This design was run with a modified .lib file in place of the original IHP SG13G2 PDK's. Gate delays, capacitances and power were changed (see the excerpt below), so these are not the results of the original IHP SG13G2. The PDK's .lef, .gds and wire RC files are unchanged.

File: config.mk
export PLATFORM = ihp-sg13g2
export DESIGN_NAME = el2_dec_nbload_scbd_flat
export DESIGN_NICKNAME = d
export VERILOG_FILES = /design/src/rtl/el2_dec_nbload_scbd_if.sv /design/src/rtl/el2_dec_nbload_scbd.sv /design/src/flat_wrapper.sv
export SDC_FILE = /design/constraint.sdc
export NUM_CORES = 1
export LEC_CHECK = 0
export ABC_AREA = 1
export BUFFER_PORTS_ARGS = -buffer_cell sg13g2_buf_2
export CAP_MARGIN = 10
export CORE_MARGIN = 20
export CORE_UTILIZATION = 54
export DETAILED_ROUTE_END_ITERATION = 6
export LIB_FILES = /design/modified/sg13g2_stdcell_typ_1p20V_25C.lib
export PLACE_DENSITY = 0.83
export SETUP_SLACK_MARGIN = 0.02
export SYNTH_ARGS = -nofsm -noshare
export SYNTH_HDL_FRONTEND = slang
export SYNTH_SLANG_ARGS = --single-unit
File: constraint.sdc
create_clock -name clk -period 1.7 [get_ports clk]
set_input_delay 0.17 -clock clk [delete_from_list [all_inputs] [get_ports clk]]
set_output_delay 0.17 -clock clk [all_outputs]
set_load 0.02 [all_outputs]
File: src/rtl/el2_dec_nbload_scbd_if.sv
// el2_dec_nbload_scbd_if: issue/return/kill/flush and GPR port bundle around the non-blocking-load scoreboard
interface el2_dec_nbload_scbd_if #(parameter int NUM_TAGS = 4, parameter int TAG_W = 2);
   logic                alloc_valid;
   logic [TAG_W-1:0]    alloc_tag;
   logic [4:0]          alloc_rd;
   logic                ret_valid;
   logic [TAG_W-1:0]    ret_tag;
   logic [31:0]         ret_data;
   logic                kill_valid;
   logic [TAG_W-1:0]    kill_tag;
   logic                flush_all;
   logic                wen0;
   logic                wen1;
   logic [4:0]          waddr0;
   logic [4:0]          waddr1;
   logic [4:0]          raddr0;
   logic [4:0]          raddr1;
   logic                wen2;
   logic [4:0]          waddr2;
   logic [31:0]         wd2;
   logic                stall0;
   logic                stall1;
   logic [NUM_TAGS-1:0] busy;
   logic                full;
   logic                err_alloc;
   logic                err_ret;
   modport master (
      output alloc_valid, alloc_tag, alloc_rd, ret_valid, ret_tag, ret_data, kill_valid, kill_tag,
             flush_all, wen0, wen1, waddr0, waddr1, raddr0, raddr1,
      input  wen2, waddr2, wd2, stall0, stall1, busy, full, err_alloc, err_ret
   );
   modport slave (
      input  alloc_valid, alloc_tag, alloc_rd, ret_valid, ret_tag, ret_data, kill_valid, kill_tag,
             flush_all, wen0, wen1, waddr0, waddr1, raddr0, raddr1,
      output wen2, waddr2, wd2, stall0, stall1, busy, full, err_alloc, err_ret
   );
endinterface

File: src/rtl/el2_dec_nbload_scbd.sv
// el2_dec_nbload_scbd: tracks destination GPRs of outstanding non-blocking loads and drives GPR write port 2
module el2_dec_nbload_scbd #(parameter int NUM_TAGS = 4, parameter int TAG_W = 2) (
   input logic                  clk,
   input logic                  rst_l,
   el2_dec_nbload_scbd_if.slave bus
);
   logic [NUM_TAGS-1:0] valid_q, stale_q, valid_d, stale_d, freed, install, hit0, hit1;
   logic [4:0]          rd_q [NUM_TAGS];
   logic [4:0]          rd_d [NUM_TAGS];
   logic [4:0]          ret_rd, waddr2_q;
   logic [31:0]         wd2_q;
   logic                wen2_q, err_alloc_q, err_ret_q;
   logic                ret_kill, ret_hit, alloc_ok, wr_d, err_alloc_d, err_ret_d;
   always_comb begin
      for (int i = 0; i < NUM_TAGS; i++) begin
         freed[i] = bus.flush_all | (bus.ret_valid & bus.ret_tag == TAG_W'(i)) |
                    (bus.kill_valid & bus.kill_tag == TAG_W'(i));
         hit0[i] = valid_q[i] & ~stale_q[i] & rd_q[i] == bus.raddr0;
         hit1[i] = valid_q[i] & ~stale_q[i] & rd_q[i] == bus.raddr1;
      end
   end
   // A same-cycle port 0/1 write to the returning rd is younger, so the load result is dropped
   always_comb begin
      ret_rd = rd_q[bus.ret_tag];
      ret_kill = bus.kill_valid & bus.kill_tag == bus.ret_tag;
      ret_hit = bus.ret_valid & valid_q[bus.ret_tag] & ~ret_kill;
      wr_d = ret_hit & ~stale_q[bus.ret_tag] & ~bus.flush_all &
             ~(bus.wen0 & bus.waddr0 == ret_rd) & ~(bus.wen1 & bus.waddr1 == ret_rd);
      err_ret_d = bus.ret_valid & ~valid_q[bus.ret_tag] & ~ret_kill;
      alloc_ok = bus.alloc_valid & |bus.alloc_rd & ~bus.flush_all &
                 (~valid_q[bus.alloc_tag] | freed[bus.alloc_tag]);
      err_alloc_d = bus.alloc_valid & |bus.alloc_rd & ~bus.flush_all &
                    valid_q[bus.alloc_tag] & ~freed[bus.alloc_tag];
      for (int i = 0; i < NUM_TAGS; i++) begin
         install[i] = alloc_ok & bus.alloc_tag == TAG_W'(i);
         valid_d[i] = valid_q[i] & ~freed[i] | install[i];
         stale_d[i] = ~install[i] & valid_d[i] & (stale_q[i] | bus.wen0 & bus.waddr0 == rd_q[i] |
                      bus.wen1 & bus.waddr1 == rd_q[i] | alloc_ok & bus.alloc_rd == rd_q[i]);
         rd_d[i] = install[i] ? bus.alloc_rd : rd_q[i];
      end
   end
   always_ff @(posedge clk or negedge rst_l) begin
      if (!rst_l) begin
         valid_q <= '0;
         stale_q <= '0;
         rd_q <= '{default: '0};
         wen2_q <= 1'b0;
         waddr2_q <= '0;
         wd2_q <= '0;
         err_alloc_q <= 1'b0;
         err_ret_q <= 1'b0;
      end else begin
         valid_q <= valid_d;
         stale_q <= stale_d;
         rd_q <= rd_d;
         wen2_q <= wr_d;
         if (wr_d) begin
            waddr2_q <= ret_rd;
            wd2_q <= bus.ret_data;
         end
         err_alloc_q <= err_alloc_d;
         err_ret_q <= err_ret_d;
      end
   end
   assign bus.wen2 = wen2_q & ~(bus.wen0 & bus.waddr0 == waddr2_q) & ~(bus.wen1 & bus.waddr1 == waddr2_q);
   assign bus.waddr2 = waddr2_q;
   assign bus.wd2 = wd2_q;
   assign bus.stall0 = |bus.raddr0 & (|hit0 | wen2_q & waddr2_q == bus.raddr0);
   assign bus.stall1 = |bus.raddr1 & (|hit1 | wen2_q & waddr2_q == bus.raddr1);
   assign bus.busy = valid_q;
   assign bus.full = &valid_q;
   assign bus.err_alloc = err_alloc_q;
   assign bus.err_ret = err_ret_q;
endmodule

File: src/flat_wrapper.sv
// flat-port wrapper written by rule: the top's interface ports become plain ports
module el2_dec_nbload_scbd_flat 
#(parameter int NUM_TAGS = 4, parameter int TAG_W = 2)
  (clk, rst_l, bus_alloc_valid, bus_alloc_tag, bus_alloc_rd, bus_ret_valid, bus_ret_tag, bus_ret_data, bus_kill_valid, bus_kill_tag, bus_flush_all, bus_wen0, bus_wen1, bus_waddr0, bus_waddr1, bus_raddr0, bus_raddr1, bus_wen2, bus_waddr2, bus_wd2, bus_stall0, bus_stall1, bus_busy, bus_full, bus_err_alloc, bus_err_ret);
  el2_dec_nbload_scbd_if #(.NUM_TAGS(NUM_TAGS), .TAG_W(TAG_W)) bus_i ();
  input logic clk;
  input logic rst_l;
  input wire logic [$bits(bus_i.alloc_valid)-1:0] bus_alloc_valid;
  input wire logic [$bits(bus_i.alloc_tag)-1:0] bus_alloc_tag;
  input wire logic [$bits(bus_i.alloc_rd)-1:0] bus_alloc_rd;
  input wire logic [$bits(bus_i.ret_valid)-1:0] bus_ret_valid;
  input wire logic [$bits(bus_i.ret_tag)-1:0] bus_ret_tag;
  input wire logic [$bits(bus_i.ret_data)-1:0] bus_ret_data;
  input wire logic [$bits(bus_i.kill_valid)-1:0] bus_kill_valid;
  input wire logic [$bits(bus_i.kill_tag)-1:0] bus_kill_tag;
  input wire logic [$bits(bus_i.flush_all)-1:0] bus_flush_all;
  input wire logic [$bits(bus_i.wen0)-1:0] bus_wen0;
  input wire logic [$bits(bus_i.wen1)-1:0] bus_wen1;
  input wire logic [$bits(bus_i.waddr0)-1:0] bus_waddr0;
  input wire logic [$bits(bus_i.waddr1)-1:0] bus_waddr1;
  input wire logic [$bits(bus_i.raddr0)-1:0] bus_raddr0;
  input wire logic [$bits(bus_i.raddr1)-1:0] bus_raddr1;
  output wire logic [$bits(bus_i.wen2)-1:0] bus_wen2;
  output wire logic [$bits(bus_i.waddr2)-1:0] bus_waddr2;
  output wire logic [$bits(bus_i.wd2)-1:0] bus_wd2;
  output wire logic [$bits(bus_i.stall0)-1:0] bus_stall0;
  output wire logic [$bits(bus_i.stall1)-1:0] bus_stall1;
  output wire logic [$bits(bus_i.busy)-1:0] bus_busy;
  output wire logic [$bits(bus_i.full)-1:0] bus_full;
  output wire logic [$bits(bus_i.err_alloc)-1:0] bus_err_alloc;
  output wire logic [$bits(bus_i.err_ret)-1:0] bus_err_ret;
  assign bus_i.alloc_valid = bus_alloc_valid;
  assign bus_i.alloc_tag = bus_alloc_tag;
  assign bus_i.alloc_rd = bus_alloc_rd;
  assign bus_i.ret_valid = bus_ret_valid;
  assign bus_i.ret_tag = bus_ret_tag;
  assign bus_i.ret_data = bus_ret_data;
  assign bus_i.kill_valid = bus_kill_valid;
  assign bus_i.kill_tag = bus_kill_tag;
  assign bus_i.flush_all = bus_flush_all;
  assign bus_i.wen0 = bus_wen0;
  assign bus_i.wen1 = bus_wen1;
  assign bus_i.waddr0 = bus_waddr0;
  assign bus_i.waddr1 = bus_waddr1;
  assign bus_i.raddr0 = bus_raddr0;
  assign bus_i.raddr1 = bus_raddr1;
  assign bus_wen2 = bus_i.wen2;
  assign bus_waddr2 = bus_i.waddr2;
  assign bus_wd2 = bus_i.wd2;
  assign bus_stall0 = bus_i.stall0;
  assign bus_stall1 = bus_i.stall1;
  assign bus_busy = bus_i.busy;
  assign bus_full = bus_i.full;
  assign bus_err_alloc = bus_i.err_alloc;
  assign bus_err_ret = bus_i.err_ret;
  el2_dec_nbload_scbd #(.NUM_TAGS(NUM_TAGS), .TAG_W(TAG_W)) u_core (.clk(clk), .rst_l(rst_l), .bus(bus_i));
endmodule
File: ihp-sg13g2_excerpts/config.mk
# Excerpt of ihp-sg13g2/config.mk
# A value set with ?= is a default, which the design's own settings replace.
export DONT_USE_CELLS += \
sg13g2_lgcp_1 \
sg13g2_sighold \
sg13g2_slgcp_1 \
sg13g2_dfrbp_2
export MIN_ROUTING_LAYER    ?= Metal2
export MAX_ROUTING_LAYER    ?= Metal5
File: ihp-sg13g2_excerpts/tech.lef
# Excerpt of ihp-sg13g2/lef/sg13g2_tech.lef
LAYER Metal1
  TYPE ROUTING ;
  DIRECTION HORIZONTAL ;
  PITCH 0.42 ;
  WIDTH 0.16 ;
END Metal1
LAYER Metal2
  TYPE ROUTING ;
  DIRECTION VERTICAL ;
  PITCH 0.48 ;
  WIDTH 0.20 ;
END Metal2
LAYER Metal3
  TYPE ROUTING ;
  DIRECTION HORIZONTAL ;
  PITCH 0.42 ;
  WIDTH 0.20 ;
END Metal3
LAYER Metal4
  TYPE ROUTING ;
  DIRECTION VERTICAL ;
  PITCH 0.48 ;
  WIDTH 0.20 ;
END Metal4
LAYER Metal5
  TYPE ROUTING ;
  DIRECTION HORIZONTAL ;
  PITCH 0.42 ;
  WIDTH 0.20 ;
END Metal5
# Excerpt of ihp-sg13g2/lef/sg13g2_stdcell.lef
SITE CoreSite
  CLASS CORE ;
  SIZE 0.48 BY 3.78 ;
END CoreSite
File: ihp-sg13g2_excerpts/setRC.tcl
# Excerpt of ihp-sg13g2/setRC.tcl
# Resistance in kohm and capacitance in pF, per um of wire. Final timing uses extracted values instead.
set_layer_rc -layer Metal2 -resistance 2.53519E-03 -capacitance 1.69121E-04
set_layer_rc -layer Metal3 -resistance 1.54329E-03 -capacitance 1.82832E-04
set_layer_rc -layer Metal4 -resistance 6.31424E-04 -capacitance 1.66454E-04
set_layer_rc -layer Metal5 -resistance 6.84051E-04 -capacitance 8.57431E-05
set_wire_rc -signal -resistance 2.07259E-03 -capacitance 1.73072E-04
set_wire_rc -clock -resistance 2.48603E-03 -capacitance 1.44812E-04
File: ihp-sg13g2_excerpts/modified/cells.lib
/* modified .lib: these are not the original PDK's values */
/* An excerpt, not the whole library; the values are the modified ones that the flow read. It holds,
   for a selection of cell families, the type with the most total area after synthesis of run 1. It
   also covers part of the worst setup path after synthesis of run 1. Some of that path's arcs have
   their delay table, with only the index points near the path's slews and loads. Of an arc's
   conditions, only those that set its delay on the path are kept. Further tables are examples, with
   their first few index points only. Other cells, attributes and tables are omitted. */
/* /design/modified/sg13g2_stdcell_typ_1p20V_25C.lib (modified) */
library (sg13g2_stdcell_typ_1p20V_25C) {
  delay_model : table_lookup;
  capacitive_load_unit (1,pf);
  leakage_power_unit : "1pW";
  time_unit : "1ns";
  voltage_unit : "1V";
  nom_voltage : 1.2;
  power_lut_template (POWER_7x7ds1) {
    variable_1 : input_transition_time;
    variable_2 : total_output_net_capacitance;
  }
  lu_table_template (TIMING_DELAY_7x7ds1) {
    variable_1 : input_net_transition;
    variable_2 : total_output_net_capacitance;
  }
  power_lut_template (passive_POWER_7x1ds1) {
    variable_1 : input_transition_time;
  }
  cell (sg13g2_a221oi_1) {
    area : 14.5152;
    cell_leakage_power : 191.006;
    pin (Y) {
      direction : "output";
      function : "!((A1*A2)+(B1*B2)+C1)";
      timing () {
        related_pin : "A1";
        timing_sense : negative_unate;
        timing_type : combinational;
        cell_rise (TIMING_DELAY_7x7ds1) {
          index_1 ("0.0186, 0.0966, 0.174");
          index_2 ("0.001, 0.0234, 0.039");
          values ( \
            "0.138827, 0.399555, 0.578397", \
            "0.175678, 0.43914, 0.618427", \
            "0.201254, 0.468979, 0.648647" \
          );
        }
      }
    }
    pin (A1) {
      direction : "input";
      capacitance : 0.00210625;
      rise_capacitance : 0.00208829;
      fall_capacitance : 0.00212421;
    }
    pin (A2) {
      direction : "input";
      capacitance : 0.00213175;
      rise_capacitance : 0.00216604;
      fall_capacitance : 0.00209747;
    }
    pin (B1) {
      direction : "input";
      capacitance : 0.00207642;
      rise_capacitance : 0.00207051;
      fall_capacitance : 0.00208232;
    }
    pin (B2) {
      direction : "input";
      capacitance : 0.00214462;
      rise_capacitance : 0.00219053;
      fall_capacitance : 0.00209872;
    }
    pin (C1) {
      direction : "input";
      capacitance : 0.00202769;
      rise_capacitance : 0.00208269;
      fall_capacitance : 0.00197269;
    }
  }
  cell (sg13g2_and3_1) {
    area : 12.7008;
    cell_leakage_power : 153.995;
    pin (X) {
      direction : "output";
      function : "(A*B*C)";
      timing () {
        related_pin : "A";
        timing_sense : positive_unate;
        timing_type : combinational;
        cell_rise (TIMING_DELAY_7x7ds1) {
          index_1 ("0.0186, 0.0966");
          index_2 ("0.001, 0.0234, 0.039");
          values ( \
            "0.128558, 0.236676, 0.299544", \
            "0.174031, 0.28288, 0.346159" \
          );
        }
      }
    }
    pin (A) {
      direction : "input";
      capacitance : 0.00205393;
      rise_capacitance : 0.00204817;
      fall_capacitance : 0.00205969;
    }
    pin (B) {
      direction : "input";
      capacitance : 0.00203667;
      rise_capacitance : 0.00207079;
      fall_capacitance : 0.00200255;
    }
    pin (C) {
      direction : "input";
      capacitance : 0.00204321;
      rise_capacitance : 0.00208705;
      fall_capacitance : 0.00199936;
    }
  }
  cell (sg13g2_buf_1) {
    area : 7.2576;
    cell_leakage_power : 205.19;
    pin (X) {
      direction : "output";
      function : "A";
    }
    pin (A) {
      direction : "input";
      capacitance : 0.00235393;
      rise_capacitance : 0.00238444;
      fall_capacitance : 0.00232341;
    }
  }
  cell (sg13g2_buf_4) {
    area : 14.5152;
    pin (X) {
      direction : "output";
      function : "A";
      timing () {
        related_pin : "A";
        timing_sense : positive_unate;
        timing_type : combinational;
        cell_fall (TIMING_DELAY_7x7ds1) {
          index_1 ("0.0186, 0.0966, 0.174");
          index_2 ("0.001, 0.0936");
          values ( \
            "0.0593224, 0.120314", \
            "0.0948528, 0.156802", \
            "0.118299, 0.18223" \
          );
        }
      }
    }
    pin (A) {
      direction : "input";
      capacitance : 0.00385024;
      rise_capacitance : 0.00401357;
      fall_capacitance : 0.00368691;
    }
  }
  cell (sg13g2_dfrbpq_1) {
    area : 48.9888;
    cell_leakage_power : 597.304;
    pin (Q) {
      direction : "output";
      function : "IQ";
      timing () {
        related_pin : "CLK";
        timing_sense : non_unate;
        timing_type : rising_edge;
        cell_rise (TIMING_DELAY_7x7ds1) {
          index_1 ("0.0186, 0.0966, 0.174");
          index_2 ("0.001, 0.0234, 0.039");
          values ( \
            "0.196953, 0.279161, 0.333739", \
            "0.244293, 0.327225, 0.381949", \
            "0.276636, 0.359415, 0.414125" \
          );
        }
      }
    }
    pin (CLK) {
      direction : "input";
      capacitance : 0.00254811;
      rise_capacitance : 0.0027318;
      fall_capacitance : 0.00233379;
      internal_power () {
        rise_power (passive_POWER_7x1ds1) {
          index_1 ("0.0186, 0.0966, 0.174");
          values ( \
            "0.0119305, 0.0115133, 0.0115419" \
          );
        }
      }
    }
    pin (D) {
      direction : "input";
      capacitance : 0.00130605;
      rise_capacitance : 0.00129677;
      fall_capacitance : 0.00131534;
    }
    pin (RESET_B) {
      direction : "input";
      capacitance : 0.00467973;
      rise_capacitance : 0.00468886;
      fall_capacitance : 0.00467211;
    }
    ff (IQ,IQN) {
      clear : "RESET_B'";
      clocked_on : "CLK";
      next_state : "D";
    }
  }
  cell (sg13g2_inv_1) {
    area : 5.4432;
    cell_leakage_power : 68.0435;
    pin (Y) {
      direction : "output";
      function : "!(A)";
      timing () {
        related_pin : "A";
        timing_sense : negative_unate;
        timing_type : combinational;
        cell_rise (TIMING_DELAY_7x7ds1) {
          index_1 ("0.0186, 0.0966");
          index_2 ("0.001, 0.0234");
          values ( \
            "0.0259115, 0.10697", \
            "0.0501901, 0.160498" \
          );
        }
      }
    }
    pin (A) {
      direction : "input";
      capacitance : 0.0026954;
      rise_capacitance : 0.00274405;
      fall_capacitance : 0.00264677;
    }
  }
  cell (sg13g2_nand2_1) {
    area : 7.2576;
    cell_leakage_power : 95.0574;
    pin (Y) {
      direction : "output";
      function : "!(A*B)";
      timing () {
        related_pin : "B";
        timing_sense : negative_unate;
        timing_type : combinational;
        cell_fall (TIMING_DELAY_7x7ds1) {
          index_1 ("0.0186, 0.0966, 0.174");
          index_2 ("0.001, 0.0234");
          values ( \
            "0.0347103, 0.126893", \
            "0.0590975, 0.163409", \
            "0.0732315, 0.194395" \
          );
        }
      }
      internal_power () {
        related_pin : "B";
        rise_power (POWER_7x7ds1) {
          index_1 ("0.0186, 0.0966");
          index_2 ("0.001, 0.0234, 0.039");
          values ( \
            "0.00159206, 0.00171248, 0.00169234", \
            "0.00146756, 0.00160138, 0.00160562" \
          );
        }
      }
    }
    pin (A) {
      direction : "input";
      capacitance : 0.00251076;
      rise_capacitance : 0.00254705;
      fall_capacitance : 0.00247447;
    }
    pin (B) {
      direction : "input";
      capacitance : 0.00259096;
      rise_capacitance : 0.00269355;
      fall_capacitance : 0.00248837;
    }
  }
  cell (sg13g2_nand2_2) {
    area : 10.8864;
    pin (Y) {
      direction : "output";
      function : "!(A*B)";
      timing () {
        related_pin : "A";
        timing_sense : negative_unate;
        timing_type : combinational;
        cell_rise (TIMING_DELAY_7x7ds1) {
          index_1 ("0.0186, 0.0966, 0.174");
          index_2 ("0.001, 0.0468");
          values ( \
            "0.0202404, 0.0858262", \
            "0.0385822, 0.128058", \
            "0.0474446, 0.161333" \
          );
        }
      }
    }
    pin (A) {
      direction : "input";
      capacitance : 0.00486471;
      rise_capacitance : 0.00494527;
      fall_capacitance : 0.00478416;
    }
    pin (B) {
      direction : "input";
      capacitance : 0.00497042;
      rise_capacitance : 0.00517851;
      fall_capacitance : 0.00476234;
    }
  }
  cell (sg13g2_nand3_1) {
    area : 9.072;
    pin (Y) {
      direction : "output";
      function : "!(A*B*C)";
      timing () {
        related_pin : "C";
        timing_sense : negative_unate;
        timing_type : combinational;
        cell_fall (TIMING_DELAY_7x7ds1) {
          index_1 ("0.0186, 0.0966");
          index_2 ("0.001, 0.0234");
          values ( \
            "0.0565796, 0.190588", \
            "0.082064, 0.221525" \
          );
        }
      }
    }
    pin (A) {
      direction : "input";
      capacitance : 0.0025054;
      rise_capacitance : 0.00253669;
      fall_capacitance : 0.00247411;
    }
    pin (B) {
      direction : "input";
      capacitance : 0.00261826;
      rise_capacitance : 0.00270997;
      fall_capacitance : 0.00252654;
    }
    pin (C) {
      direction : "input";
      capacitance : 0.00259188;
      rise_capacitance : 0.00269722;
      fall_capacitance : 0.00248654;
    }
  }
  cell (sg13g2_nor2_1) {
    area : 7.2576;
    cell_leakage_power : 131.019;
    pin (Y) {
      direction : "output";
      function : "!(A+B)";
    }
    pin (A) {
      direction : "input";
      capacitance : 0.00288865;
      rise_capacitance : 0.00286157;
      fall_capacitance : 0.00291572;
    }
    pin (B) {
      direction : "input";
      capacitance : 0.00277311;
      rise_capacitance : 0.00284313;
      fall_capacitance : 0.00270307;
    }
  }
  cell (sg13g2_nor2b_1) {
    area : 9.072;
    pin (Y) {
      direction : "output";
      function : "!(A+!B_N)";
      timing () {
        related_pin : "B_N";
        timing_sense : positive_unate;
        timing_type : combinational;
        cell_fall (TIMING_DELAY_7x7ds1) {
          index_1 ("0.0186, 0.0966");
          index_2 ("0.001, 0.0234, 0.039");
          values ( \
            "0.0707144, 0.135503, 0.177498", \
            "0.110789, 0.176994, 0.219083" \
          );
        }
      }
    }
    pin (A) {
      direction : "input";
      capacitance : 0.00277731;
      rise_capacitance : 0.00284751;
      fall_capacitance : 0.0027071;
    }
    pin (B_N) {
      direction : "input";
      capacitance : 0.00215263;
      rise_capacitance : 0.00218132;
      fall_capacitance : 0.00212395;
    }
  }
  cell (sg13g2_o21ai_1) {
    area : 9.072;
    cell_leakage_power : 233.018;
    pin (Y) {
      direction : "output";
      function : "!((A1+A2)*B1)";
      timing () {
        related_pin : "B1";
        timing_sense : negative_unate;
        timing_type : combinational;
        when : "(!A1 * A2)";
        cell_rise (TIMING_DELAY_7x7ds1) {
          index_1 ("0.0186, 0.0966, 0.174");
          index_2 ("0.001, 0.0234");
          values ( \
            "0.027784, 0.110095", \
            "0.0529915, 0.156091", \
            "0.066263, 0.194457" \
          );
        }
      }
      internal_power () {
        related_pin : "B1";
        rise_power (POWER_7x7ds1) {
          index_1 ("0.0186, 0.0966, 0.174");
          index_2 ("0.001, 0.0234, 0.039");
          values ( \
            "0.00233029, 0.00303695, 0.00302646", \
            "0.00211926, 0.00271218, 0.0027658", \
            "0.00232328, 0.00251313, 0.00270076" \
          );
        }
      }
    }
    pin (A1) {
      direction : "input";
      capacitance : 0.00259609;
      rise_capacitance : 0.00266742;
      fall_capacitance : 0.00252477;
    }
    pin (A2) {
      direction : "input";
      capacitance : 0.00257226;
      rise_capacitance : 0.00271621;
      fall_capacitance : 0.00242832;
    }
    pin (B1) {
      direction : "input";
      capacitance : 0.00247142;
      rise_capacitance : 0.00254071;
      fall_capacitance : 0.00240212;
    }
  }
  cell (sg13g2_xnor2_1) {
    area : 14.5152;
    cell_leakage_power : 190.872;
    pin (Y) {
      direction : "output";
      function : "!(A^B)";
      timing () {
        related_pin : "A";
        timing_sense : non_unate;
        timing_type : combinational;
        cell_rise (TIMING_DELAY_7x7ds1) {
          index_1 ("0.0186, 0.0966");
          index_2 ("0.001, 0.0234");
          values ( \
            "0.0892096, 0.305721", \
            "0.134378, 0.358476" \
          );
        }
      }
    }
    pin (A) {
      direction : "input";
      capacitance : 0.00432878;
      rise_capacitance : 0.00435433;
      fall_capacitance : 0.00430322;
    }
    pin (B) {
      direction : "input";
      capacitance : 0.003918;
      rise_capacitance : 0.0039344;
      fall_capacitance : 0.0039016;
    }
  }
}
The following results are with the modified .lib, not the original.
==> Word-level counts from Yosys, hierarchy flattened <==
Index checks and enable logic that the tools add are counted.
{ "word_totals": {"register_bits": 68, "in_bits": 71, "out_inout_bits": 47, "word_cells": 192} }
{ "op_classes": {"magnitude_cmp": 3, "eq_ne": 36, "muxes": 11, "n_bitwise": 122, "n_reduce_logical": 9} }
{ "op_table": {"columns": ["operator", "count"], "rows": [
  ["5-bit == test", 26],
  ["1-bit bitwise AND", 72],
  ["1-bit OR", 27],
  ["1-bit NOT", 22],
  ["5-bit OR reduction", 3],
  ["2-bit == test, second input constant", 6],
  ["5-bit binary-select mux with 2-bit select", 1],
  ["5-bit two-way mux", 2],
  ["1-bit binary-select mux with 2-bit select", 4],
  ["4-bit OR reduction", 2],
  ["2-bit by 1-bit == test with 1-bit output, second input constant", 3],
  ["2-bit zero test", 3],
  ["2-bit by 3-bit < comparator with 1-bit output, second input constant", 2],
  ["1-bit two-way mux", 4],
  ["4-bit AND reduction", 1],
  ["3-bit greater-or-equal comparator, second input constant", 1],
  ["2-bit NOT with 3-bit output", 1],
  ["2-bit == test", 1]
]} }

==> Depth between registers and ports, before layout <==
Gate-level depths: netlist of run 1.
{ "depth": {"depth_word": 12, "depth_mapped": 16, "ltp_nobuf": 13} }

==> Worst setup path after synthesis of run 1 <==
No wires, ideal clock.
{ "synth_timing": {"kind": "input to register", "start": "input port bus_ret_tag[1]", "end": "register u_core.wd2_q[10], in the netlist u_core.bus.wd2[10]", "setup_ns": 0.150, "t_arrival_ns": 1.152, "t_required_ns": 1.550, "path_slack_ns": 0.398, "stages": 12, "path_buffers": 3, "cell_sequence": "buf_4 nor2_2 nand2_1 nor2b_1 o21ai_1 nand2_1 nor2_2 nand3_1 buf_8 buf_16 nand2_2 nand2_1"} }
{ "synth_between": {"elab_chain_len": 9, "word_cells_on_any_way": 24, "classes_between": "eq/ne: 3; mux: 7; bitwise: 14"} }
{ "synth_rtl": {"columns": ["item", "line_no", "source"], "rows": [
  ["start: declaration", "flat_wrapper.sv:12", "input wire logic [$bits(bus_i.ret_tag)-1:0] bus_ret_tag;"],
  ["2-bit NOT with 3-bit output (not written as such)", "el2_dec_nbload_scbd.sv:24", "ret_rd = rd_q[bus.ret_tag];"],
  ["5-bit binary-select mux with 2-bit select", "el2_dec_nbload_scbd.sv:24", null],
  ["5-bit two-way mux (not written as such) (2 in a row)", "el2_dec_nbload_scbd.sv:24", null],
  ["5-bit == test", "el2_dec_nbload_scbd.sv:28", "~(bus.wen0 & bus.waddr0 == ret_rd) & ~(bus.wen1 & bus.waddr1 == ret_rd);"],
  ["1-bit bitwise AND", "el2_dec_nbload_scbd.sv:28", null],
  ["1-bit NOT", "el2_dec_nbload_scbd.sv:28", null],
  ["1-bit bitwise AND", "el2_dec_nbload_scbd.sv:27", "wr_d = ret_hit & ~stale_q[bus.ret_tag] & ~bus.flush_all &"],
  ["1-bit bitwise AND (*)", "el2_dec_nbload_scbd.sv:28", null],
  ["end signal: assignment", "el2_dec_nbload_scbd.sv:59", "wd2_q <= bus.ret_data;"],
  ["end: declaration", "el2_dec_nbload_scbd.sv:11", "logic [31:0] wd2_q;"]
]} }
Mark *: on every way between the ends. The rest lies on a longest branch, timed or not. The select of a mux whose other input is x is not followed.
A chain may end at the register's enable or synchronous reset.

==> Worst setup path after layout of run 1 <==
{ "layout_timing": {"start": "register u_core.rd_q[4] (netlist bit)", "end": "output port bus_stall0"} }
{ "layout_between": {"elab_chain_len": 5} }
{ "layout_rtl": {"columns": ["item", "line_no", "source"], "rows": [
  ["start: declaration", "el2_dec_nbload_scbd.sv:8", "logic [4:0] rd_q [NUM_TAGS];"],
  ["start signal: assignment", "el2_dec_nbload_scbd.sv:55", "rd_q <= rd_d;"],
  ["5-bit == test", "el2_dec_nbload_scbd.sv:18", "hit0[i] = valid_q[i] & ~stale_q[i] & rd_q[i] == bus.raddr0;"],
  ["1-bit bitwise AND", "el2_dec_nbload_scbd.sv:18", null],
  ["4-bit OR reduction", "el2_dec_nbload_scbd.sv:68", "assign bus.stall0 = |bus.raddr0 & (|hit0 | wen2_q & waddr2_q == bus.raddr0);"],
  ["1-bit OR", "el2_dec_nbload_scbd.sv:68", null],
  ["1-bit bitwise AND", "el2_dec_nbload_scbd.sv:68", null],
  ["end: declaration", "flat_wrapper.sv:26", "output wire logic [$bits(bus_i.stall0)-1:0] bus_stall0;"]
]} }
Every way passes these cells.

==> The excerpt's cells in the synthesized netlist of run 1 <==
{ "synth_cells_by_type": {"columns": ["cell", "count", "area_um2"], "rows": [
  ["dfrbpq_1", 68, 3331.2],
  ["nand2_1", 174, 1262.8],
  ["nand3_1", 57, 517.1],
  ["o21ai_1", 53, 480.8],
  ["inv_1", 72, 391.9],
  ["xnor2_1", 27, 391.9],
  ["a221oi_1", 26, 377.4],
  ["nand2_2", 32, 348.4],
  ["nor2_1", 43, 312.1],
  ["buf_1", 32, 232.2],
  ["buf_4", 5, 72.6],
  ["nor2b_1", 7, 63.5],
  ["and3_1", 1, 12.7],
  ["other types (14)", 139, 1625.7],
  ["all cells", 736, 9420.4]
]} }

==> Worst setup path after synthesis of run 1, arc by arc <==
No wires, ideal clock.
{ "synth_path_start": {"kind": "input to register", "input_arrival_ns": 0.1700} }
{ "synth_arcs": {"columns": ["cell", "arc", "edges", "input_slew_ns", "fanout", "load_pF", "arc_delay_ns"], "rows": [
  ["buf_4", "A->X", "fall->fall", 0.0000, 6, 0.0268, 0.0678],
  ["nor2_2", "B->Y", "fall->rise", 0.0329, 8, 0.0324, 0.1583],
  ["nand2_1", "A->Y", "rise->fall", 0.1800, 1, 0.0021, 0.0726],
  ["nor2b_1", "B_N->Y", "fall->fall", 0.0528, 1, 0.0024, 0.0924],
  ["o21ai_1", "B1->Y", "fall->rise", 0.0312, 2, 0.0054, 0.0486],
  ["nand2_1", "A->Y", "rise->fall", 0.0983, 1, 0.0052, 0.0736],
  ["nor2_2", "B->Y", "fall->rise", 0.0550, 2, 0.0067, 0.0716],
  ["nand3_1", "C->Y", "rise->fall", 0.0641, 2, 0.0114, 0.1354],
  ["buf_8", "A->X", "fall->fall", 0.1182, 10, 0.0547, 0.1202],
  ["buf_16", "A->X", "fall->fall", 0.0370, 10, 0.0478, 0.0762],
  ["nand2_2", "A->Y", "fall->rise", 0.0242, 1, 0.0027, 0.0240],
  ["nand2_1", "B->Y", "rise->fall", 0.0354, 1, 0.0013, 0.0413]
]} }
{ "synth_path_end": {"t_arrival_ns": 1.1519, "t_required_ns": 1.5495, "path_slack_ns": 0.3976} }

The following results are with the modified .lib, not the original.
==> metrics.txt, run 1 <==
# TYPE chip_impl_metric gauge
chip_impl_metric{name="cts_hold_buffers",unit=""} 0
chip_impl_metric{name="route.detailed.wl_per_inst",unit="um"} 27.41
chip_impl_metric{name="die_w",unit="um"} 172.1
chip_impl_metric{name="groute.layer.metal4.usage",unit=""} 0.0003117
chip_impl_metric{name="post-place-cells",unit=""} 870
chip_impl_metric{name="drt-pass1-iter-count",unit=""} 4
chip_impl_metric{name="clock_tree.htree_level_count",unit=""} 4
chip_impl_metric{name="timing.clock.skew",unit="ns"} 0.008352
chip_impl_metric{name="number_of_antenna_repair_diodes",unit=""} 0
chip_impl_metric{name="crit_path_max_fanout",unit=""} 5
chip_impl_metric{name="worst-endpoint-required",unit="ns"} 1.53
chip_impl_metric{name="power_leakage",unit="nW"} 582.6
chip_impl_metric{name="detailed_place_hpwl",unit="um"} 19950
chip_impl_metric{name="global_route.usage.metal3",unit=""} 0.1661
chip_impl_info{name="timing_worst_setup_path_type",value="flip-flop to output pin"} 1
chip_impl_metric{name="final_hold_viol_count",unit=""} 0
chip_impl_info{name="source_of_the_worst_hold_timing_path",value="bus_ret_data[22]"} 1
chip_impl_metric{name="placedInstanceArea",unit="sq um"} 10470
chip_impl_metric{name="pre_cts_slack",unit="ns"} -0.001772
chip_impl_metric{name="p_clk_frac",unit=""} 0.240
chip_impl_info{name="crit_start",value="u_core.rd_q[4]$_DFFE_PN0P_"} 1
chip_impl_metric{name="maxSlewViolCount",unit=""} 0
chip_impl_info{name="global_route.peak_usage_layer",value="Metal2"} 1
chip_impl_metric{name="path_clk_slew",unit="ns"} 0.03
chip_impl_metric{name="power-per-cell-area",unit="nW/um^2"} 580.0
chip_impl_metric{name="core.rowCount",unit=""} 34
chip_impl_info{name="timing.critical_path.to",value="bus_stall0"} 1
chip_impl_metric{name="layout-area-overhead-vs-synth",unit="%"} 17.78
chip_impl_metric{name="drc",unit=""} 0
chip_impl_metric{name="fanout_violations",unit=""} 1
chip_impl_metric{name="final_cells",unit=""} 905
chip_impl_metric{name="vias_per_cell",unit=""} 6.488
chip_impl_metric{name="r2r_setup_slack",unit="ns"} 0.19
chip_impl_metric{name="tapCellCount",unit=""} 0
chip_impl_metric{name="routed-via-count",unit=""} 5872
chip_impl_metric{name="register_area",unit="sq um"} 3344
chip_impl_metric{name="setup_slack",unit="ns"} 0.09273
chip_impl_metric{name="finalSetupViolations",unit=""} 0
chip_impl_metric{name="maxSlewHeadroom",unit=""} 0.8842
chip_impl_metric{name="grt_first_pass_wirelength",unit="um"} 37480
chip_impl_metric{name="fmaxAchievable",unit="GHz"} 0.6222
chip_impl_metric{name="syn-num-nets",unit=""} 807
chip_impl_metric{name="yosysUniqueCellTypes",unit=""} 27
chip_impl_metric{name="initial_utilization",unit=""} 0.5573
chip_impl_metric{name="seq_area_frac_synth",unit=""} 0.3536
chip_impl_metric{name="grt_pass1_vias",unit=""} 5345
chip_impl_metric{name="synthesis.area_per_instance",unit="sq um"} 12.80
chip_impl_metric{name="ys_ff_latch",unit=""} 68
chip_impl_metric{name="crit_share_post_route",unit=""} 0.9455
chip_impl_metric{name="synthesis.instances",unit=""} 736
chip_impl_metric{name="synthesis.area",unit="sq um"} 9420
chip_impl_metric{name="postLayoutCellArea",unit="sq um"} 11100
chip_impl_metric{name="worst_hold_path.num_cells",unit=""} 3
chip_impl_info{name="tritoncts",value="built"} 1
chip_impl_metric{name="core_area",unit="sq um"} 16900
chip_impl_metric{name="cts_buffers",unit=""} 17
chip_impl_metric{name="grt_start_max_net_pins",unit=""} 17
chip_impl_metric{name="cp_data_arrival_time",unit="ns"} 1.44
chip_impl_metric{name="power_report.internal_total",unit="mW"} 4.829
chip_impl_metric{name="grt_overflow_total",unit=""} 0
chip_impl_metric{name="worst_pin_slew",unit="ns"} 0.2903
chip_impl_metric{name="grtUsagemetal2",unit=""} 0.2950
chip_impl_info{name="worst_setup_path_start_kind",value="flip-flop"} 1
chip_impl_metric{name="worst-r2r-cell-count",unit=""} 14
chip_impl_info{name="commonest_non_fill_non_tap_cell_in_the_layout",value="sg13g2_nand2_1"} 1
chip_impl_metric{name="clk-insertion-delay-late",unit="ns"} 0.32
chip_impl_metric{name="multi_input_comb_area",unit="sq um"} 5124
chip_impl_metric{name="i_o_pin_cnt",unit=""} 118
chip_impl_metric{name="layout-drive-gt1-share",unit=""} 0.2387
chip_impl_metric{name="place_congestion",unit=""} 0.5502
chip_impl_metric{name="max_cap_viol_count",unit=""} 0
chip_impl_info{name="hold_path_class",value="input port to flip-flop"} 1
chip_impl_metric{name="antenna_found_initial",unit=""} 0
chip_impl_metric{name="fillCellCount",unit=""} 910
chip_impl_metric{name="route.final.wire_length",unit="um"} 24810
chip_impl_metric{name="sequentialPowerShare",unit=""} 0.490
chip_impl_metric{name="power.ir.vdd_worst",unit="mV"} 7.650
chip_impl_info{name="run_status",value="finished with violations"} 1
chip_impl_info{name="synthDominantAreaCellType",value="sg13g2_dfrbpq_1"} 1
chip_impl_info{name="reg2reg_from",value="u_core.rd_q[15]$_DFFE_PN0P_"} 1
chip_impl_metric{name="grtUsageTotal",unit=""} 0.1116
chip_impl_metric{name="cts_sinks",unit=""} 68
chip_impl_info{name="cts.root.buffer_cell",value="sg13g2_buf_4"} 1
chip_impl_metric{name="reported_net_switching_power",unit="mW"} 1.606
chip_impl_metric{name="layout_min_cycle_time",unit="ns"} 1.607
chip_impl_metric{name="combPwrFrac",unit=""} 0.270
chip_impl_info{name="setup_repair_after_global_routing_missed_its_margin",value="yes"} 1
chip_impl_metric{name="die_area",unit="sq um"} 29610
chip_impl_metric{name="final_util",unit=""} 0.6564
chip_impl_metric{name="numPortBuffers",unit=""} 117
chip_impl_metric{name="drtAntennaViolNets",unit=""} 0
chip_impl_metric{name="detail_route.iter0.violations",unit=""} 435
chip_impl_metric{name="yosysWarningCount",unit=""} 1
chip_impl_metric{name="synthDominantCellAreaShare",unit=""} 0.3536
chip_impl_info{name="crit-reg2reg-capture",value="u_core.bus.wd2[29]$_DFFE_PN0P_"} 1
chip_impl_info{name="layout.cells.most_common_list",value="sg13g2_nand2_1, sg13g2_buf_2, sg13g2_inv_1"} 1
chip_impl_info{name="biggest_area_contributors_in_the_synthesized_netlist",value="sg13g2_dfrbpq_1, sg13g2_nand2_1, sg13g2_nand3_1, sg13g2_nand4_1, sg13g2_o21ai_1"} 1
chip_impl_info{name="critical_path.endpoint_type",value="output pin"} 1
chip_impl_metric{name="floorplan.die.height",unit="um"} 172.1
chip_impl_metric{name="cts_buffer_depth",unit=""} 2
chip_impl_metric{name="timing.setup.tns",unit="ns"} 0
chip_impl_info{name="violations_in_the_final_reports",value="max-fanout violations"} 1
chip_impl_metric{name="nets",unit=""} 966
chip_impl_metric{name="netSwitchingFraction",unit=""} 0.2496
[sequential cells by signal (all words and copies together) (netlist names)]
signal / cells
u_core.bus.wd2: 32
u_core.rd_q: 20
u_core.bus.waddr2: 5
u_core.bus.busy: 4
u_core.stale_q: 4
u_core.bus.err_alloc: 1
u_core.bus.err_ret: 1
u_core.wen2_q: 1
[worst min path at each step]
stage	to
final	u_core.bus.wd2[22]$_DFFE_PN0P_
after global routing	u_core.bus.wd2[11]$_DFFE_PN0P_
after CTS	u_core.bus.wd2[30]$_DFFE_PN0P_
after detailed placement	u_core.bus.wd2[16]$_DFFE_PN0P_
after global placement	u_core.bus.wd2[29]$_DFFE_PN0P_
after floorplan	u_core.bus.err_ret$_DFF_PN0_
[synthesized netlist by cell type (all sizes together)]
cell    instances
dfrbpq         68
nand3b          2
xnor2          27
buf            57
nand3          57
nor2           46
nor3            8
a21oi           9
and3            1
nor4           11
nor2b           7
a221oi         26
nand2         206
nand2b         10
o21ai          53
xor2           26
nand4          47
inv            75
[cells by family (layout without fill, tap and decap cells)]
family | Yosys count | in the layout | synth area share
flops | 68 | 68 | 0.3536
compound gates | 88 | 88 | 0.09977
simple gates | 395 | 395 | 0.3582
buf+inv | 132 | 301 | 0.1067
xor+xnor | 53 | 53 | 0.08166
[cell type report]
class                      count  area share
inverter                      75     0.03876
multi-input combinational    536      0.4618
sequential                    68      0.3014
clock inverter                12    0.005887
clock buffer                  17     0.03532
timing repair buffer         197      0.1568
[routing by layer]
layer   part of all wire  wire (um)
Metal2              0.50      12360
Metal3              0.42      10330
Metal4             0.079       1965
Metal5            0.0059        147
[power by group through the flow]
stage                     logic (mW)  clock network [mW]  registers [mW]
after detailed placement        1.65                   0            3.16
final                           1.74                1.54            3.16
after floorplan                0.802                   0            3.27
after global routing            1.88                1.63            3.19
after global placement          1.59                   0            3.15
after CTS                       1.67                1.55            3.15
[repair_timing]
item	in CTS	in global routing
resized for setup	12	28
cloned	0	0
setup buffers	1	5
endpoints found under the setup margin	2	25
pin swaps	2	6
[per-stage QoR]
step | total power [mW] | hold WS [ns]
floorplan | 4.069 | 0.2753
global placement | 4.740 | 0.3340
detailed placement | 4.808 | 0.3393
CTS | 6.369 | 0.01917
global route | 6.694 | 0.003717
finish | 6.436 | 0.02892
[critical path, stage by stage, from the launching register on]
cell	delay, ns
sg13g2_dfrbpq_1	0.23
sg13g2_buf_1	0.16
sg13g2_inv_1	0.15
sg13g2_o21ai_1	0.12
sg13g2_a21oi_1	0.06
sg13g2_nand4_1	0.06
sg13g2_nand3_1	0.11
sg13g2_nor2_2	0.09
sg13g2_nor2b_2	0.05
sg13g2_buf_2	0.09
(Power assumes the default switching activity.)
==> inputs of run 2 (changes only) <==
--- a/config.mk
+++ b/config.mk
@@ -8,11 +8,13 @@
 export ABC_AREA = 1
 export BUFFER_PORTS_ARGS = -buffer_cell sg13g2_buf_2
 export CAP_MARGIN = 10
+export CELL_PAD_IN_SITES_DETAIL_PLACEMENT = 0
+export CELL_PAD_IN_SITES_GLOBAL_PLACEMENT = 1
 export CORE_MARGIN = 20
-export CORE_UTILIZATION = 54
+export CORE_UTILIZATION = 43
 export DETAILED_ROUTE_END_ITERATION = 6
 export LIB_FILES = /design/modified/sg13g2_stdcell_typ_1p20V_25C.lib
-export PLACE_DENSITY = 0.83
+export PLACE_DENSITY = 0.87
 export SETUP_SLACK_MARGIN = 0.02
 export SYNTH_ARGS = -nofsm -noshare
 export SYNTH_HDL_FRONTEND = slang
The following results are with the modified .lib, not the original.
==> metrics.txt, run 2 (synthesis gave the netlist of run 1 again) <==
# TYPE chip_impl_metric gauge
chip_impl_info{name="run_status",value="finished with violations"} 1
chip_impl_info{name="violations_in_the_final_reports",value="max-fanout violations"} 1
chip_impl_metric{name="worst_pin_slew",unit="ns"} 0.2746
chip_impl_info{name="commonest_non_fill_non_tap_cell_in_the_layout",value="sg13g2_nand2_1"} 1
chip_impl_metric{name="p_clk_frac",unit=""} 0.358
chip_impl_metric{name="die_w",unit="um"} 188.0
chip_impl_metric{name="core_area",unit="sq um"} 21240
chip_impl_metric{name="power_report.internal_total",unit="mW"} 5.843
chip_impl_metric{name="critical_path.max_stage_delay",unit="ns"} 0.30
chip_impl_info{name="hold_path_class",value="input port to flip-flop"} 1
chip_impl_info{name="timing_worst_setup_path_type",value="flip-flop to output pin"} 1
chip_impl_metric{name="power_leakage",unit="nW"} 938.6
chip_impl_info{name="source_of_the_worst_hold_timing_path",value="bus_ret_data[7]"} 1
chip_impl_info{name="min_to",value="u_core.bus.wd2[7]$_DFFE_PN0P_"} 1
chip_impl_metric{name="grt_first_pass_wirelength",unit="um"} 38220
chip_impl_metric{name="largest_register_ffs",unit=""} 32
chip_impl_info{name="worst_setup_path_start_kind",value="flip-flop"} 1
chip_impl_metric{name="timing.clock.skew",unit="ns"} 0.01178
chip_impl_metric{name="layout-drive-gt1-share",unit=""} 0.2292
chip_impl_metric{name="power.ir.vdd_worst",unit="mV"} 13.89
chip_impl_info{name="layout.cells.most_common_list",value="sg13g2_nand2_1, sg13g2_buf_2, sg13g2_inv_1"} 1
chip_impl_metric{name="number_of_antenna_repair_diodes",unit=""} 0
chip_impl_metric{name="i_o_pin_cnt",unit=""} 118
chip_impl_metric{name="path_clk_slew",unit="ns"} 0.03
chip_impl_metric{name="layout_min_cycle_time",unit="ns"} 1.610
chip_impl_metric{name="worst-r2r-cell-count",unit=""} 11
chip_impl_metric{name="sequentialPowerShare",unit=""} 0.418
chip_impl_metric{name="nets",unit=""} 964
chip_impl_metric{name="clk-insertion-delay-late",unit="ns"} 0.28
chip_impl_metric{name="die_area",unit="sq um"} 35350
chip_impl_metric{name="place_congestion",unit=""} 0.5635
chip_impl_metric{name="clock_tree.htree_level_count",unit=""} 4
chip_impl_metric{name="crit_path_max_fanout",unit=""} 7
chip_impl_metric{name="initial_utilization",unit=""} 0.4436
chip_impl_metric{name="timing.setup.tns",unit="ns"} 0
chip_impl_metric{name="antenna_found_initial",unit=""} 0
chip_impl_metric{name="layout-area-overhead-vs-synth",unit="%"} 20.67
chip_impl_metric{name="r2r_setup_slack",unit="ns"} 0.16
chip_impl_metric{name="cts_buffers",unit=""} 17
chip_impl_metric{name="numPortBuffers",unit=""} 117
chip_impl_info{name="worst_path_max_delay_cell",value="sg13g2_dfrbpq_1"} 1
chip_impl_metric{name="worst_hold_path.num_cells",unit=""} 3
chip_impl_metric{name="reported_net_switching_power",unit="mW"} 1.698
chip_impl_metric{name="register_area",unit="sq um"} 3339
chip_impl_metric{name="finalSetupViolations",unit=""} 0
chip_impl_metric{name="detail_route.iter0.violations",unit=""} 437
chip_impl_metric{name="tapCellCount",unit=""} 0
chip_impl_metric{name="final_hold_viol_count",unit=""} 0
chip_impl_metric{name="maxSlewHeadroom",unit=""} 0.8905
chip_impl_metric{name="placedInstanceArea",unit="sq um"} 10490
chip_impl_metric{name="cp_data_arrival_time",unit="ns"} 1.44
chip_impl_metric{name="core.rowCount",unit=""} 38
chip_impl_metric{name="routed-via-count",unit=""} 5613
chip_impl_metric{name="cts_sinks",unit=""} 68
chip_impl_metric{name="route.detailed.wl_per_inst",unit="um"} 27.87
chip_impl_metric{name="grt_start_max_net_pins",unit=""} 17
chip_impl_metric{name="cts_buffer_depth",unit=""} 2
chip_impl_metric{name="drt-pass1-iter-count",unit=""} 5
chip_impl_metric{name="fmaxAchievable",unit="GHz"} 0.6212
chip_impl_metric{name="worst-endpoint-required",unit="ns"} 1.53
chip_impl_metric{name="fanout_violations",unit=""} 1
chip_impl_info{name="crit-reg2reg-capture",value="u_core.bus.wd2[8]$_DFFE_PN0P_"} 1
chip_impl_metric{name="pre_cts_slack",unit="ns"} 0.02838
chip_impl_metric{name="grt_overflow_total",unit=""} 0
chip_impl_metric{name="post_cts_setup_bufs",unit=""} 0
chip_impl_metric{name="detailed_place_hpwl",unit="um"} 20450
chip_impl_metric{name="maxSlewViolCount",unit=""} 0
chip_impl_metric{name="grtUsageTotal",unit=""} 0.09358
chip_impl_metric{name="postLayoutCellArea",unit="sq um"} 11370
chip_impl_info{name="setup_repair_after_global_routing_missed_its_margin",value="yes"} 1
chip_impl_metric{name="grt_pass1_vias",unit=""} 5425
chip_impl_metric{name="netSwitchingFraction",unit=""} 0.2251
chip_impl_metric{name="final_util",unit=""} 0.5353
chip_impl_metric{name="power-per-cell-area",unit="nW/um^2"} 663.5
chip_impl_metric{name="crit_share_post_route",unit=""} 0.9469
chip_impl_metric{name="vias_per_cell",unit=""} 6.216
chip_impl_metric{name="floorplan.die.height",unit="um"} 188.0
chip_impl_metric{name="fin_total_pwr",unit="mW"} 7.542
chip_impl_info{name="cts.root.buffer_cell",value="sg13g2_buf_8"} 1
chip_impl_metric{name="fillCellCount",unit=""} 1256
chip_impl_metric{name="combPwrFrac",unit=""} 0.224
chip_impl_info{name="critical_path.endpoint_type",value="output pin"} 1
chip_impl_metric{name="route.final.wire_length",unit="um"} 25160
chip_impl_metric{name="drc",unit=""} 0
chip_impl_info{name="reg2reg_from",value="u_core.bus.busy[1]$_DFF_PN0_"} 1
chip_impl_metric{name="max_cap_viol_count",unit=""} 0
chip_impl_info{name="timing.critical_path.cells",value="buf_1 > xnor2_1 > nand4_1 > nand3_1 > nor2_1 > nor2b_1 > buf_2"} 1
chip_impl_metric{name="setup_slack",unit="ns"} 0.09031
chip_impl_metric{name="drtAntennaViolNets",unit=""} 0
chip_impl_metric{name="multi_input_comb_area",unit="sq um"} 5098
chip_impl_info{name="tritoncts",value="built"} 1
[run 2: cell types whose count changed in the layout (fill, tap and decap cells not counted), sizes merged]
| cell | change |
|---|---|
| buf | -2 |
[run 2: per-stage QoR]
stage / std cells / hold slack, ns
2_1_floorplan: 736 / 0.2753
3_3_place_gp: 874 / 0.3336
3_5_place_dp: 874 / 0.3378
4_1_cts: 903 / 0.04176
5_1_grt: 903 / 0.04218
6_report: 903 / 0.06527
[run 2: power groups by stage]
stage | Sequential, mW | Clock, mW | Combinational (mW)
2_1_floorplan | 3.27 | 0 | 0.802
3_3_place_gp | 3.15 | 0 | 1.61
3_5_place_dp | 3.16 | 0 | 1.65
4_1_cts | 3.15 | 2.72 | 1.66
5_1_grt | 3.18 | 2.79 | 1.84
6_report | 3.15 | 2.70 | 1.69
[run 2: layout make-up]
type	instances	area share
Inverter	75	0.03783
Clock inverter	12	0.005746
Multi-Input combinational cell	536	0.4485
Timing Repair Buffer	195	0.1483
Sequential cell	68	0.2937
Clock buffer	17	0.06592
[run 2: routing by layer]
metal / routed length (um) / vias to the layer above / GRT usage
Metal5: 25 / - / 0
Metal4: 1424 / 2 / 0
Metal3: 10800 / 222 / 0.1427
Metal2: 12910 / 2564 / 0.2430
Metal1: - / 2825 / -
[run 2: repair_timing]
item,CTS,global route
setup endpoints to repair,2,11
endpoints found under the hold margin,0,0
hold buffers,0,0
pin swaps,0,1
resized for setup,2,26
[run 2: worst max-delay path by stage]
stage / startpoint / endpoint / slack, ns / depth (start not counted)
3_5_place_dp: bus_ret_tag[0] / u_core.bus.wd2[23]$_DFFE_PN0P_ / 0.03 / 15
4_1_cts: u_core.rd_q[9]$_DFFE_PN0P_ / bus_stall1 / 0.01 / 8
6_report: u_core.rd_q[6]$_DFFE_PN0P_ / bus_stall0 / 0.09 / 7
2_1_floorplan: bus_ret_tag[1] / u_core.bus.wd2[10]$_DFFE_PN0P_ / 0.40 / 12
5_1_grt: u_core.rd_q[3]$_DFFE_PN0P_ / bus_stall0 / 0.001 / 10
3_3_place_gp: bus_ret_tag[0] / u_core.bus.wd2[15]$_DFFE_PN0P_ / 0.08 / 15
[run 2: worst max-delay path: cells and delay by family (launching register included)]
family / cells / cell delay [ns]
xor gates and xnor gates: 1 / 0.21
DFF: 1 / 0.30
buffers and inverters: 2 / 0.30
and+or+nand+nor: 4 / 0.35
